==> config.mk <==
export PLATFORM = ihp-sg13g2
export DESIGN_NAME = instruction_fetch_stage
export DESIGN_NICKNAME = d
export VERILOG_FILES = /design/src/rtl/pipeline_pkg.sv /design/src/rtl/if_id_register.sv /design/src/rtl/instruction_fetch_stage.sv
export SDC_FILE = /design/constraint.sdc
export NUM_CORES = 1
export LEC_CHECK = 0
export BUFFER_PORTS_ARGS = -buffer_cell sg13g2_buf_4
export CAP_MARGIN = 40
export CORE_MARGIN = 20
export CORE_UTILIZATION = 50
export CTS_CLUSTER_SIZE = 4
export DETAILED_ROUTE_END_ITERATION = 7
export PLACE_DENSITY = 0.8
export SLEW_MARGIN = 20
export SYNTH_ARGS = -nofsm -noshare
export SYNTH_HDL_FRONTEND = slang
export SYNTH_SLANG_ARGS = --single-unit
==> constraint.sdc <==
create_clock -name CLK -period 1.58 [get_ports CLK]
set_input_delay 0.158 -clock CLK [delete_from_list [all_inputs] [get_ports CLK]]
set_output_delay 0.158 -clock CLK [all_outputs]
set_load 0.02 [all_outputs]
==> src/rtl/pipeline_pkg.sv <==
// Shared pipeline definitions: bubble instruction, default reset PC and the
// fetch-stage state encoding.
package pipeline_pkg;

  localparam logic [31:0] NOP_INSTRUCTION  = 32'h0000_0013;
  localparam logic [31:0] DEFAULT_RESET_PC = 32'h0000_0000;
  localparam logic [31:0] WORD_ALIGN_MASK  = 32'hFFFF_FFFC;

  typedef enum logic [1:0] {
    FETCH_RUN      = 2'd0,
    FETCH_HELD     = 2'd1,
    FETCH_REDIRECT = 2'd2
  } fetch_state_e;

  function automatic logic [31:0] word_align(input logic [31:0] addr);
    return addr & WORD_ALIGN_MASK;
  endfunction

endpackage

==> src/rtl/if_id_register.sv <==
// IF/ID pipeline register: load a new instruction, flush to a bubble, or hold.
module if_id_register
  import pipeline_pkg::*;
#(
  parameter logic [31:0] NOP_INSTR = NOP_INSTRUCTION
) (
  input  logic        clk_i,
  input  logic        reset_i,
  input  logic        load_i,
  input  logic        flush_i,
  input  logic [31:0] instr_i,
  input  logic [31:0] pc_i,
  input  logic [31:0] pc_plus4_i,
  output logic [31:0] instr_o,
  output logic [31:0] pc_o,
  output logic [31:0] pc_plus4_o,
  output logic        valid_o
);

  logic [31:0] instr_q, instr_d;
  logic [31:0] pc_q, pc_d;
  logic [31:0] pc_plus4_q, pc_plus4_d;
  logic        valid_q, valid_d;

  // A flush keeps the PC fields so ID still sees the last fetched address.
  always_comb begin
    instr_d    = instr_q;
    pc_d       = pc_q;
    pc_plus4_d = pc_plus4_q;
    valid_d    = valid_q;
    if (load_i) begin
      instr_d    = instr_i;
      pc_d       = pc_i;
      pc_plus4_d = pc_plus4_i;
      valid_d    = 1'b1;
    end else if (flush_i) begin
      instr_d = NOP_INSTR;
      valid_d = 1'b0;
    end
  end

  always_ff @(posedge clk_i) begin
    if (reset_i) begin
      instr_q    <= NOP_INSTR;
      pc_q       <= 32'h0;
      pc_plus4_q <= 32'h0;
      valid_q    <= 1'b0;
    end else begin
      instr_q    <= instr_d;
      pc_q       <= pc_d;
      pc_plus4_q <= pc_plus4_d;
      valid_q    <= valid_d;
    end
  end

  assign instr_o    = instr_q;
  assign pc_o       = pc_q;
  assign pc_plus4_o = pc_plus4_q;
  assign valid_o    = valid_q;

endmodule

==> src/rtl/instruction_fetch_stage.sv <==
// RV32IM IF stage: PC and fetch FSM, instruction-memory handshake and the
// IF/ID register, with hold buffering and branch redirect.
module instruction_fetch_stage
  import pipeline_pkg::*;
#(
  parameter logic [31:0] RESET_PC  = DEFAULT_RESET_PC,
  parameter logic [31:0] NOP_INSTR = NOP_INSTRUCTION
) (
  input  logic        CLK,
  input  logic        RESET,
  input  logic        HOLD,
  input  logic        BRANCH_TAKEN,
  input  logic [31:0] BRANCH_TARGET,
  output logic [31:0] IMEM_ADDR,
  output logic        IMEM_READ,
  input  logic [31:0] IMEM_READDATA,
  input  logic        IMEM_BUSYWAIT,
  output logic [31:0] INSTRUCTION,
  output logic [31:0] PC,
  output logic [31:0] PC_PLUS_4,
  output logic        VALID
);

  fetch_state_e state_q, state_d;
  logic [31:0]  pc_q, pc_d;
  logic [31:0]  req_addr_q, req_addr_d;
  logic [31:0]  buf_q, buf_d;
  logic         completion;
  logic         ifid_load;
  logic         ifid_flush;
  logic [31:0]  ifid_instr;

  assign IMEM_READ  = ~RESET & (state_q != FETCH_HELD);
  assign IMEM_ADDR  = req_addr_q;
  assign completion = IMEM_READ & ~IMEM_BUSYWAIT;

  // Redirect outranks hold, which outranks a completing fetch.
  always_comb begin
    state_d    = state_q;
    pc_d       = pc_q;
    buf_d      = buf_q;
    ifid_load  = 1'b0;
    ifid_flush = 1'b0;
    ifid_instr = IMEM_READDATA;
    if (BRANCH_TAKEN) begin
      ifid_flush = 1'b1;
      pc_d       = word_align(BRANCH_TARGET);
      state_d    = IMEM_BUSYWAIT ? FETCH_REDIRECT : FETCH_RUN;
    end else begin
      case (state_q)
        FETCH_RUN: begin
          if (HOLD) begin
            if (completion) begin
              buf_d   = IMEM_READDATA;
              state_d = FETCH_HELD;
            end
          end else if (completion) begin
            ifid_load = 1'b1;
            pc_d      = pc_q + 32'd4;
          end else begin
            ifid_flush = 1'b1;
          end
        end
        FETCH_HELD: begin
          if (!HOLD) begin
            ifid_load  = 1'b1;
            ifid_instr = buf_q;
            pc_d       = pc_q + 32'd4;
            state_d    = FETCH_RUN;
          end
        end
        FETCH_REDIRECT: begin
          if (completion) begin
            state_d = FETCH_RUN;
          end
        end
        default: state_d = FETCH_RUN;
      endcase
    end
    // The bus address may only move once the memory is no longer busy.
    req_addr_d = IMEM_BUSYWAIT ? req_addr_q : pc_d;
  end

  always_ff @(posedge CLK) begin
    if (RESET) begin
      state_q    <= FETCH_RUN;
      pc_q       <= RESET_PC;
      req_addr_q <= RESET_PC;
      buf_q      <= 32'h0;
    end else begin
      state_q    <= state_d;
      pc_q       <= pc_d;
      req_addr_q <= req_addr_d;
      buf_q      <= buf_d;
    end
  end

  if_id_register #(
    .NOP_INSTR(NOP_INSTR)
  ) u_if_id (
    .clk_i     (CLK),
    .reset_i   (RESET),
    .load_i    (ifid_load),
    .flush_i   (ifid_flush),
    .instr_i   (ifid_instr),
    .pc_i      (pc_q),
    .pc_plus4_i(pc_q + 32'd4),
    .instr_o   (INSTRUCTION),
    .pc_o      (PC),
    .pc_plus4_o(PC_PLUS_4),
    .valid_o   (VALID)
  );

endmodule
==> flow_summary.yaml, run 1 <==
outcome:
  status: "finished with violations"
  violations: "max-fanout violations"
place:
  dp_cells: 1443
  place_area_sq_um: 21600
  dp_hpwl_um: 30500
  portBuffers: 196
  gp_congestion: 0.557
floorplanning:
  rows: 48
  die_area_sq_um: 51000
  die_w_um: 226
  die_h_um: 226
  core_area_sq_um: 33600
  initial_core_util_pct: 51.3
  ioPinCount: 199
  taps: 0
power:
  pwr_density_cell_nw_per_um2: 512
  p_leak_nw: 792
  ir_worst_vdd_mv: 14.6
global_route:
  grt_pass1_wl_um: 60600
  grt_pass1_vias: 8680
  grt-ovfl-total: 0
  antenna_found_initial: 0
  grt_usage_pct: 10.2
  grt_start_max_net_pins: 17
sta:
  maxSlewHeadroom_pct: 90.2
  drv_slew: 0
  post-route-period-util_pct: 95.0
  setup_tns_ps: 0
  period_needed_ps: 1500
  fmaxAchievable_mhz: 666
  worstMarginPinSlew_ps: 247
  rsz0062_at_grt: "false"
  setup_violations: 0
  drv_fanout: 1
  fin_skew_ps: 10.1
  hold_viol: 0
yosys:
  yosysWarnings: 1
  synthesis.area_sq_um: 17300
  synthDistinctLibCells: 33
  ys_seq_elements: 193
  synth.avg_cell_area_sq_um: 16.7
  synth_cells: 1031
  seq_area_frac_synth_pct: 54.8
critical_path:
  crit_end: "IMEM_ADDR[21]"
  regToRegSetupSlack_ps: 80
  r2r_cells: 7
  cp_max_fo: 8
  cpPeakStageDelay_ps: 230
  end_kind: "flip-flop"
  crit_arrival_ps: 1730
  critPathLaunchType: "flip-flop"
  timing.rr.end: "IMEM_ADDR[21]"
  cp.required_ps: 1810
  slowest_stage: "and4_2"
  cp_cell_sequence: "and4_2 -> nand4_1 -> buf_4 -> buf_1 -> nor4_1 -> xnor2_1 -> a221oi_1"
  crit_type: "flip-flop to flip-flop"
  r2r-start: "pc_q[4]"
  critPathLaunch: "pc_q[4]"
cells_and_area:
  nets: 1609
  diodes: 0
  fill_cells: 1529
  final_common_cell: "buf_4"
  finalInstanceArea_sq_um: 23800
  layout_common_cells: "203 x buf_4, 193 x tiehi, 192 x dfrbpq_1"
  area_growth_pct: 38.1
  drive_above_1_share_pct: 17.9
  stdcell_count: 1539
detailed_routing:
  drtIter0Drc: 425
  wirelength_um: 39200
  wl_per_cell_um: 25.5
  dr.pass1.iters: 4
  postRouteAntennaNets: 0
  vias: 8455
  viasPerCell: 5.49
  drc: 0
clock_tree:
  cts_tree: "built"
  numCtsBuffers: 49
  clock_latency_ps: 380
  clk_path_buf_depth: 3
  cts.clk_slew.worst_paths_ps: 30
  cts_num_sinks: 193
  htreeDepth: 5
  cts_root_buf: "buf_8"
job:
  cap_violations: 0
hold_path:
  worst_hold_path_type: "input port to flip-flop"
layout make-up:
| class | instances | area, sq um | share of cell area (%) |
|---|---|---|---|
| timing repair buffer | 377 | 4630 | 19.4 |
| sequential | 193 | 9460 | 39.7 |
| clock buffer | 49 | 1500 | 6.31 |
| clock inverter | 1 | 5.44 | 0.0229 |
| tie | 193 | 1400 | 5.88 |
| inverter | 19 | 103 | 0.434 |
| multi-input combinational | 707 | 6720 | 28.2 |
state kept, by name, summed over array words and instances (netlist names):
| name | cells |
|---|---|
| u_if_id.valid_o | 1 |
| IMEM_ADDR | 32 |
| buf_q | 32 |
| state_q | 2 |
| u_if_id.pc_plus4_o | 32 |
| u_if_id.pc_o | 30 |
| pc_q | 32 |
| u_if_id.instr_o | 32 |
power breakdown:
group | switching, mW | internal (mW)
Clock | 1.49 | 3.01
Combinational | 0.456 | 0.385
Sequential | 0.0734 | 6.79
routing by layer:
| layer | track usage [%] | vias to the layer above | routed length (um) |
|---|---|---|---|
| Metal3 | 15.2 | 239 | 16400 |
| Metal5 | 0 | - | 0 |
| Metal2 | 26.4 | 3779 | 21100 |
| Metal1 | - | 4437 | - |
| Metal4 | 0.283 | 0 | 1660 |
kinds of logic (layout without fill, tap and decap cells):
logic type,count (synthesis),count (layout),synth area share [%]
and+or+nand+nor,421,421,19.8
AOI/OAI and AO/OA,205,205,11.7
DFF,193,193,54.8
buffers and inverters,130,446,6.23
xor gates and xnor gates,51,51,4.29
muxes,30,30,3.16
other,1,193,0.0421
worst min path at each step:
stage	start	to	slack, ps	depth (start not counted)
2_1_floorplan	IMEM_READDATA[0]	buf_q[0]	260	2
3_3_place_gp	IMEM_ADDR[22]	IMEM_ADDR[22]	280	2
6_report	BRANCH_TARGET[18]	pc_q[18]	30	4
4_1_cts	BRANCH_TARGET[18]	pc_q[18]	10	4
3_5_place_dp	IMEM_ADDR[17]	IMEM_ADDR[17]	280	2
5_1_grt	BRANCH_TARGET[26]	pc_q[26]	20	4
timing repair:
action / CTS / global route
resized for setup: 0 / 5
endpoints found under the setup margin: 0 / 7
hold buffers: 42 / 0
endpoints found under the hold margin: 42 / 0
setup buffers: 0 / 4
synthesized netlist by cell type, drive strengths merged:
library cell / n / share of area [%]
a21oi: 112 / 5.9
a221oi: 17 / 1.4
a22oi: 33 / 2.1
and2: 14 / 0.75
and3: 5 / 0.37
and4: 7 / 0.59
buf: 111 / 5.6
dfrbpq: 193 / 55
inv: 19 / 0.60
mux2: 30 / 3.2
nand2: 183 / 7.7
nand2b: 16 / 0.84
nand3: 19 / 1.0
nand3b: 2 / 0.15
nand4: 9 / 0.57
nor2: 109 / 4.6
nor2b: 3 / 0.16
nor3: 40 / 2.2
nor4: 4 / 0.25
o21ai: 43 / 2.3
or2: 8 / 0.42
or3: 2 / 0.15
tiehi: 1 / 0.042
xnor2: 35 / 2.9
xor2: 16 / 1.3
stage by stage:
| step | hold slack, ps | power (mW) | util, % | setup WS (ps) |
|---|---|---|---|---|
| global route | 15.7 | 12.5 | 70.9 | 0.500 |
| detailed placement | 284 | 7.68 | 64.2 | 84.4 |
| floorplan | 264 | 7.34 | - | 134 |
| finish | 32.8 | 12.2 | 70.9 | 78.6 |
| CTS | 11.6 | 12.2 | 70.7 | 45.3 |
| global placement | 276 | 7.67 | 64.2 | 108 |
critical path, delay by kind of cell (launching register included):
| family | cells | cell delay (ps) |
|---|---|---|
| buffers and inverters | 2 | 260 |
| xor gates and xnor gates | 1 | 130 |
| and+or+nand+nor | 3 | 610 |
| DFF | 1 | 190 |
| AOI/OAI and AO/OA | 1 | 160 |
Note: power is estimated with default switching activity, not from simulation.
==> run 2, diff against run 1 <==
PLACE_DENSITY = 0.79   (was 0.8)
SYNTH_HIERARCHICAL = 1   (was not set)
TNS_END_PERCENT = 30   (was not set)
==> flow_summary.yaml, run 2 <==
outcome:
  status: "finished with violations"
  violations: "max-fanout violations"
sta:
  setup_violations: 0
  rsz0062_at_grt: "true"
  drv_fanout: 1
  setup_tns_ps: 0
  drv_slew: 0
  post-route-period-util_pct: 97.2
  worstMarginPinSlew_ps: 424
  fmaxAchievable_mhz: 651
  period_needed_ps: 1540
  maxSlewHeadroom_pct: 83.1
  hold_viol: 0
  fin_skew_ps: 6.40
detailed_routing:
  drc: 0
  vias: 8929
  wirelength_um: 41800
  dr.pass1.iters: 5
  postRouteAntennaNets: 0
  wl_per_cell_um: 25.9
  drtIter0Drc: 517
  viasPerCell: 5.53
clock_tree:
  clk_path_buf_depth: 3
  cts_tree: "built"
  cts_num_sinks: 195
  cts_root_buf: "buf_8"
  clock_latency_ps: 370
  htreeDepth: 5
  numCtsBuffers: 49
  cts.clk_slew.worst_paths_ps: 30
yosys:
  yosysWarnings: 4
  synth_area_leaders: "dfrbpq_1 53%, nand2_1 7.3%, a21oi_1 6.4%, nand2b_1 5.5%, o21ai_1 3.5%"
  synth_cells: 1059
  yosys_most_used_dff: "dfrbpq_1"
  synthTopCellsByCount: "195 x dfrbpq_1, 181 x nand2_1, 126 x a21oi_1"
  synthMostInstantiatedCell: "dfrbpq_1"
  synthesis.area_sq_um: 18000
  yosysTopAreaCell: "dfrbpq_1"
  synthDistinctLibCells: 33
  ys_seq_elements: 195
  synth.avg_cell_area_sq_um: 17.0
  yosysTopAreaCellShare_pct: 53.1
  seq_area_frac_synth_pct: 53.1
place:
  dp_hpwl_um: 32500
  dp_cells: 1515
  gp_congestion: 0.529
  place_area_sq_um: 22500
  portBuffers: 196
critical_path:
  cpMostUsedCell: "nand2_1"
  end_kind: "flip-flop"
  cpPeakStageDelay_ps: 260
  cp_cell_sequence: "nand3_1 -> buf_1 -> nor3_2 -> inv_1 -> nor4_2 -> nand2_1 -> xnor2_1 -> nand2_1 -> a21oi_1"
  cp.required_ps: 1820
  crit_arrival_ps: 1780
  critPathLaunchType: "flip-flop"
  cp_max_fo: 5
  slowest_stage: "dfrbpq_1"
  crit_type: "flip-flop to flip-flop"
power:
  ir_worst_vdd_mv: 11.7
  p_leak_nw: 824
  total_power_mw: 12.3
  pwr_density_cell_nw_per_um2: 497
hold_path:
  worst_hold_path_type: "input port to flip-flop"
floorplanning:
  taps: 0
  initial_core_util_pct: 51.3
  die_area_sq_um: 52700
  rows: 49
  die_w_um: 230
  core_area_sq_um: 35000
  ioPinCount: 199
  die_h_um: 230
cells_and_area:
  area_growth_pct: 37.9
  nets: 1684
  final_common_cell: "buf_4"
  drive_above_1_share_pct: 17.2
  stdcell_count: 1616
  layout_common_cells: "198 x buf_4, 195 x tiehi, 193 x dfrbpq_1"
  diodes: 0
  finalInstanceArea_sq_um: 24800
global_route:
  grt_start_max_net_pins: 17
  grt_pass1_wl_um: 63500
  grt-ovfl-total: 0
  grt_pass1_vias: 9134
  grt_usage_pct: 10.5
  antenna_found_initial: 0
job:
  cap_violations: 0
[run 2: metrics by stage]
stage	hold slack, ps	setup WS (ps)	utilization, %
final	45.6	44.5	70.8
after global routing	32.7	-52.2	70.8
after CTS	29.0	58.6	70.6
after detailed placement	290	78.6	64.1
after global placement	284	130	64.1
after floorplan	263	247	-
[run 2: logic make-up after synthesis]
logic type,after synthesis,synth area share (%)
other,2,0.0808
AO/OA/AOI/OAI,209,10.8
AND/OR/NAND/NOR,464,22.4
buffers and inverters,102,5.77
multiplexers,34,3.43
XOR/XNOR,53,4.28
flip-flops,195,53.1
[run 2: worst paths after layout]
check / cells after the start / end / startpoint / slack [ps]
worst max register to register: 9 / u_if_id/pc_plus4_o[25] / pc_q[8] / 40
worst min register to register: 2 / buf_q[26] / buf_q[26] / 300
worst min-delay path: 4 / pc_q[30] / BRANCH_TARGET[30] / 50
worst max-delay path: 9 / u_if_id/pc_plus4_o[25] / pc_q[8] / 40
[run 2: cell type report]
| cell class | instances | area (sq um) |
|---|---|---|
| flip-flops and latches | 195 | 9560 |
| clock buffers | 49 | 1500 |
| multi-input cells | 760 | 7390 |
| clock inverters | 3 | 16.3 |
| inverters | 12 | 65.3 |
| fillers | 1587 | 10200 |
| repair buffers | 402 | 4840 |
| tie cells | 195 | 1420 |
[run 2: worst max-delay path, delay by kind of cell, from the launching register on]
kind	cells	cell delay, ps
XOR/XNOR	1	90
buffers and inverters	2	240
AND/OR/NAND/NOR	5	750
flip-flops	1	260
AO/OA/AOI/OAI	1	80
[run 2: timing repair]
action,in CTS,in global routing
endpoints found under the setup margin,0,19
setup buffers,0,4
gates resized for setup,0,7
hold buffers,45,0
hold endpoints to repair,45,0
[run 2: layer usage]
metal | share of wire [%] | global-route usage [%] | wire length (um) | vias to the layer above
Metal1 | - | - | - | 4618
Metal2 | 52 | 26.1 | 21700 | 4033
Metal3 | 44 | 16.6 | 18400 | 278
Metal4 | 4.1 | 0.284 | 1710 | 0
Metal5 | 0 | 0 | 0 | -
[run 2: where the power goes]
part	internal (mW)	switching (mW)
Sequential	6.84	0.0699
Combinational	0.415	0.463
Clock	3.01	1.53
==> run 3, diff against run 2 <==
RECOVER_POWER = 100   (was not set)
==> flow_summary.yaml, run 3 (synthesis results as in run 2) <==
power:
  pwr_density_cell_nw_per_um2: 515
  power_switching_mw: 2.05
  p_leak_nw: 846
  p_int_mw: 10.2
  ir_worst_vdd_mv: 12.7
  pwr-share-comb_pct: 6.7
  clkPwrFrac_pct: 37.0
  p_seq_share_pct: 56.3
  total_power_mw: 12.3
  p_sw_share_pct: 16.7
cells_and_area:
  layout_common_cells: "277 x buf_1, 195 x tiehi, 193 x dfrbpq_1"
  area_growth_pct: 32.5
  diodes: 0
  fill_cells: 1693
  layout.area.seq_sq_um: 9560
  drive_above_1_share_pct: 8.66
  nets: 1684
  multiInputGateArea_sq_um: 7380
  final_common_cell: "buf_1"
  finalInstanceArea_sq_um: 23800
critical_path:
  cp.buffers_inverters: 3
  cp.required_ps: 1830
  cp_cell_sequence: "nand4_1 -> buf_2 -> nor4_1 -> buf_1 -> nand4_1 -> xnor2_1 -> o21ai_1 -> buf_2 -> o21ai_1"
  crit_arrival_ps: 1790
  regToRegSetupSlack_ps: 40
  end_kind: "flip-flop"
  critPathLaunchType: "flip-flop"
  critPathLaunch: "pc_q[11]"
  cpPeakStageDelay_ps: 190
  r2r-start: "pc_q[11]"
  crit_type: "flip-flop to flip-flop"
  cp_max_fo: 7
  slowest_stage: "dfrbpq_1"
  cp_top_family: "simple AND/OR/NAND/NOR gates"
floorplanning:
  die_w_um: 230
  ioPinCount: 199
  rows: 49
  die_area_sq_um: 52700
  core_area_sq_um: 35000
  initial_core_util_pct: 51.3
  taps: 0
  die_h_um: 230
clock_tree:
  clk_path_buf_depth: 3
  htreeDepth: 5
  cts_tree: "built"
  numCtsBuffers: 49
  clock_latency_ps: 370
  cts_num_sinks: 195
  cts_root_buf: "buf_8"
  cts.clk_slew.worst_paths_ps: 30
job:
  cap_violations: 0
place:
  gp_congestion: 0.529
  portBuffers: 196
  place_area_sq_um: 22500
  dp_hpwl_um: 32500
  pre_cts_slack_ps: 78.6
detailed_routing:
  postRouteAntennaNets: 0
  wirelength_um: 41800
  wl_per_cell_um: 25.9
  vias: 8939
  dr.pass1.iters: 5
  viasPerCell: 5.53
  drtIter0Drc: 494
  drc: 0
global_route:
  grt_pass1_vias: 9134
  grt_pass1_wl_um: 63500
  antenna_found_initial: 0
  grt_usage_pct: 10.5
  grt_start_max_net_pins: 17
  grt-ovfl-total: 0
sta:
  worst_slack_ps: 39.9
  maxSlewHeadroom_pct: 83.0
  period_needed_ps: 1540
  setup_violations: 0
  worstMarginPinSlew_ps: 427
  post-route-period-util_pct: 97.5
  fmaxAchievable_mhz: 649
  rsz0062_at_grt: "true"
  drv_fanout: 1
  drv_slew: 0
  fin_skew_ps: 6.34
  hold_viol: 0
hold_path:
  worst_hold_path_type: "input port to flip-flop"
  hold_start: "BRANCH_TARGET[30]"
outcome:
  status: "finished with violations"
  violations: "max-fanout violations"
-- run 3: power groups by stage --
| stage | registers (mW) | logic, mW | clock network [mW] |
|---|---|---|---|
| after floorplan | 7.00 | 0.431 | 0 |
| after detailed placement | 6.97 | 0.779 | 0 |
| after global routing | 6.92 | 0.908 | 4.79 |
| after global placement | 6.97 | 0.769 | 0 |
| after CTS | 6.91 | 0.865 | 4.56 |
| final | 6.91 | 0.828 | 4.54 |
-- run 3: layout make-up --
type / instances / share of cell area (%)
multi-input cells: 760 / 31.0
clock inverters: 3 / 0.0686
repair buffers: 402 / 16.3
tie cells: 195 / 5.94
flip-flops and latches: 195 / 40.1
clock buffers: 49 / 6.31
inverters: 12 / 0.274
-- run 3: through the flow --
step	setup TNS, ps	std cells	util [%]	hold slack [ps]
after floorplan	0	1252	-	263
after global placement	0	1515	64.1	284
after detailed placement	0	1515	64.1	290
after CTS	0	1612	70.6	29.0
after global routing	-253	1616	68.0	32.7
final	0	1616	68.0	47.3
-- run 3: final timing paths --
path	endpoint	depth (start not counted)
hold reg to reg	u_if_id/instr_o[27]	2
setup reg to reg	IMEM_ADDR[24]	9
setup / recovery	IMEM_ADDR[24]	9
hold / removal	pc_q[30]	4
-- run 3: per-layer routing --
layer | up-vias | wire length, um | track usage [%]
Metal5 | - | 1 | 0
Metal4 | 2 | 1760 | 0.284
Metal3 | 281 | 18400 | 16.6
Metal2 | 4040 | 21600 | 26.1
Metal1 | 4616 | - | -
-- run 3: tightest hold or removal path: stages --
cell,delay [ps]
buf_4,60
nand2b_1,90
nand2_1,50
a21oi_1,30
-- run 3: repair_timing --
item,4_1_cts,5_1_grt
hold endpoints to repair,45,0
resized for setup,0,7
hold buffers,45,0
setup buffers,0,4
setup endpoints to repair,0,19
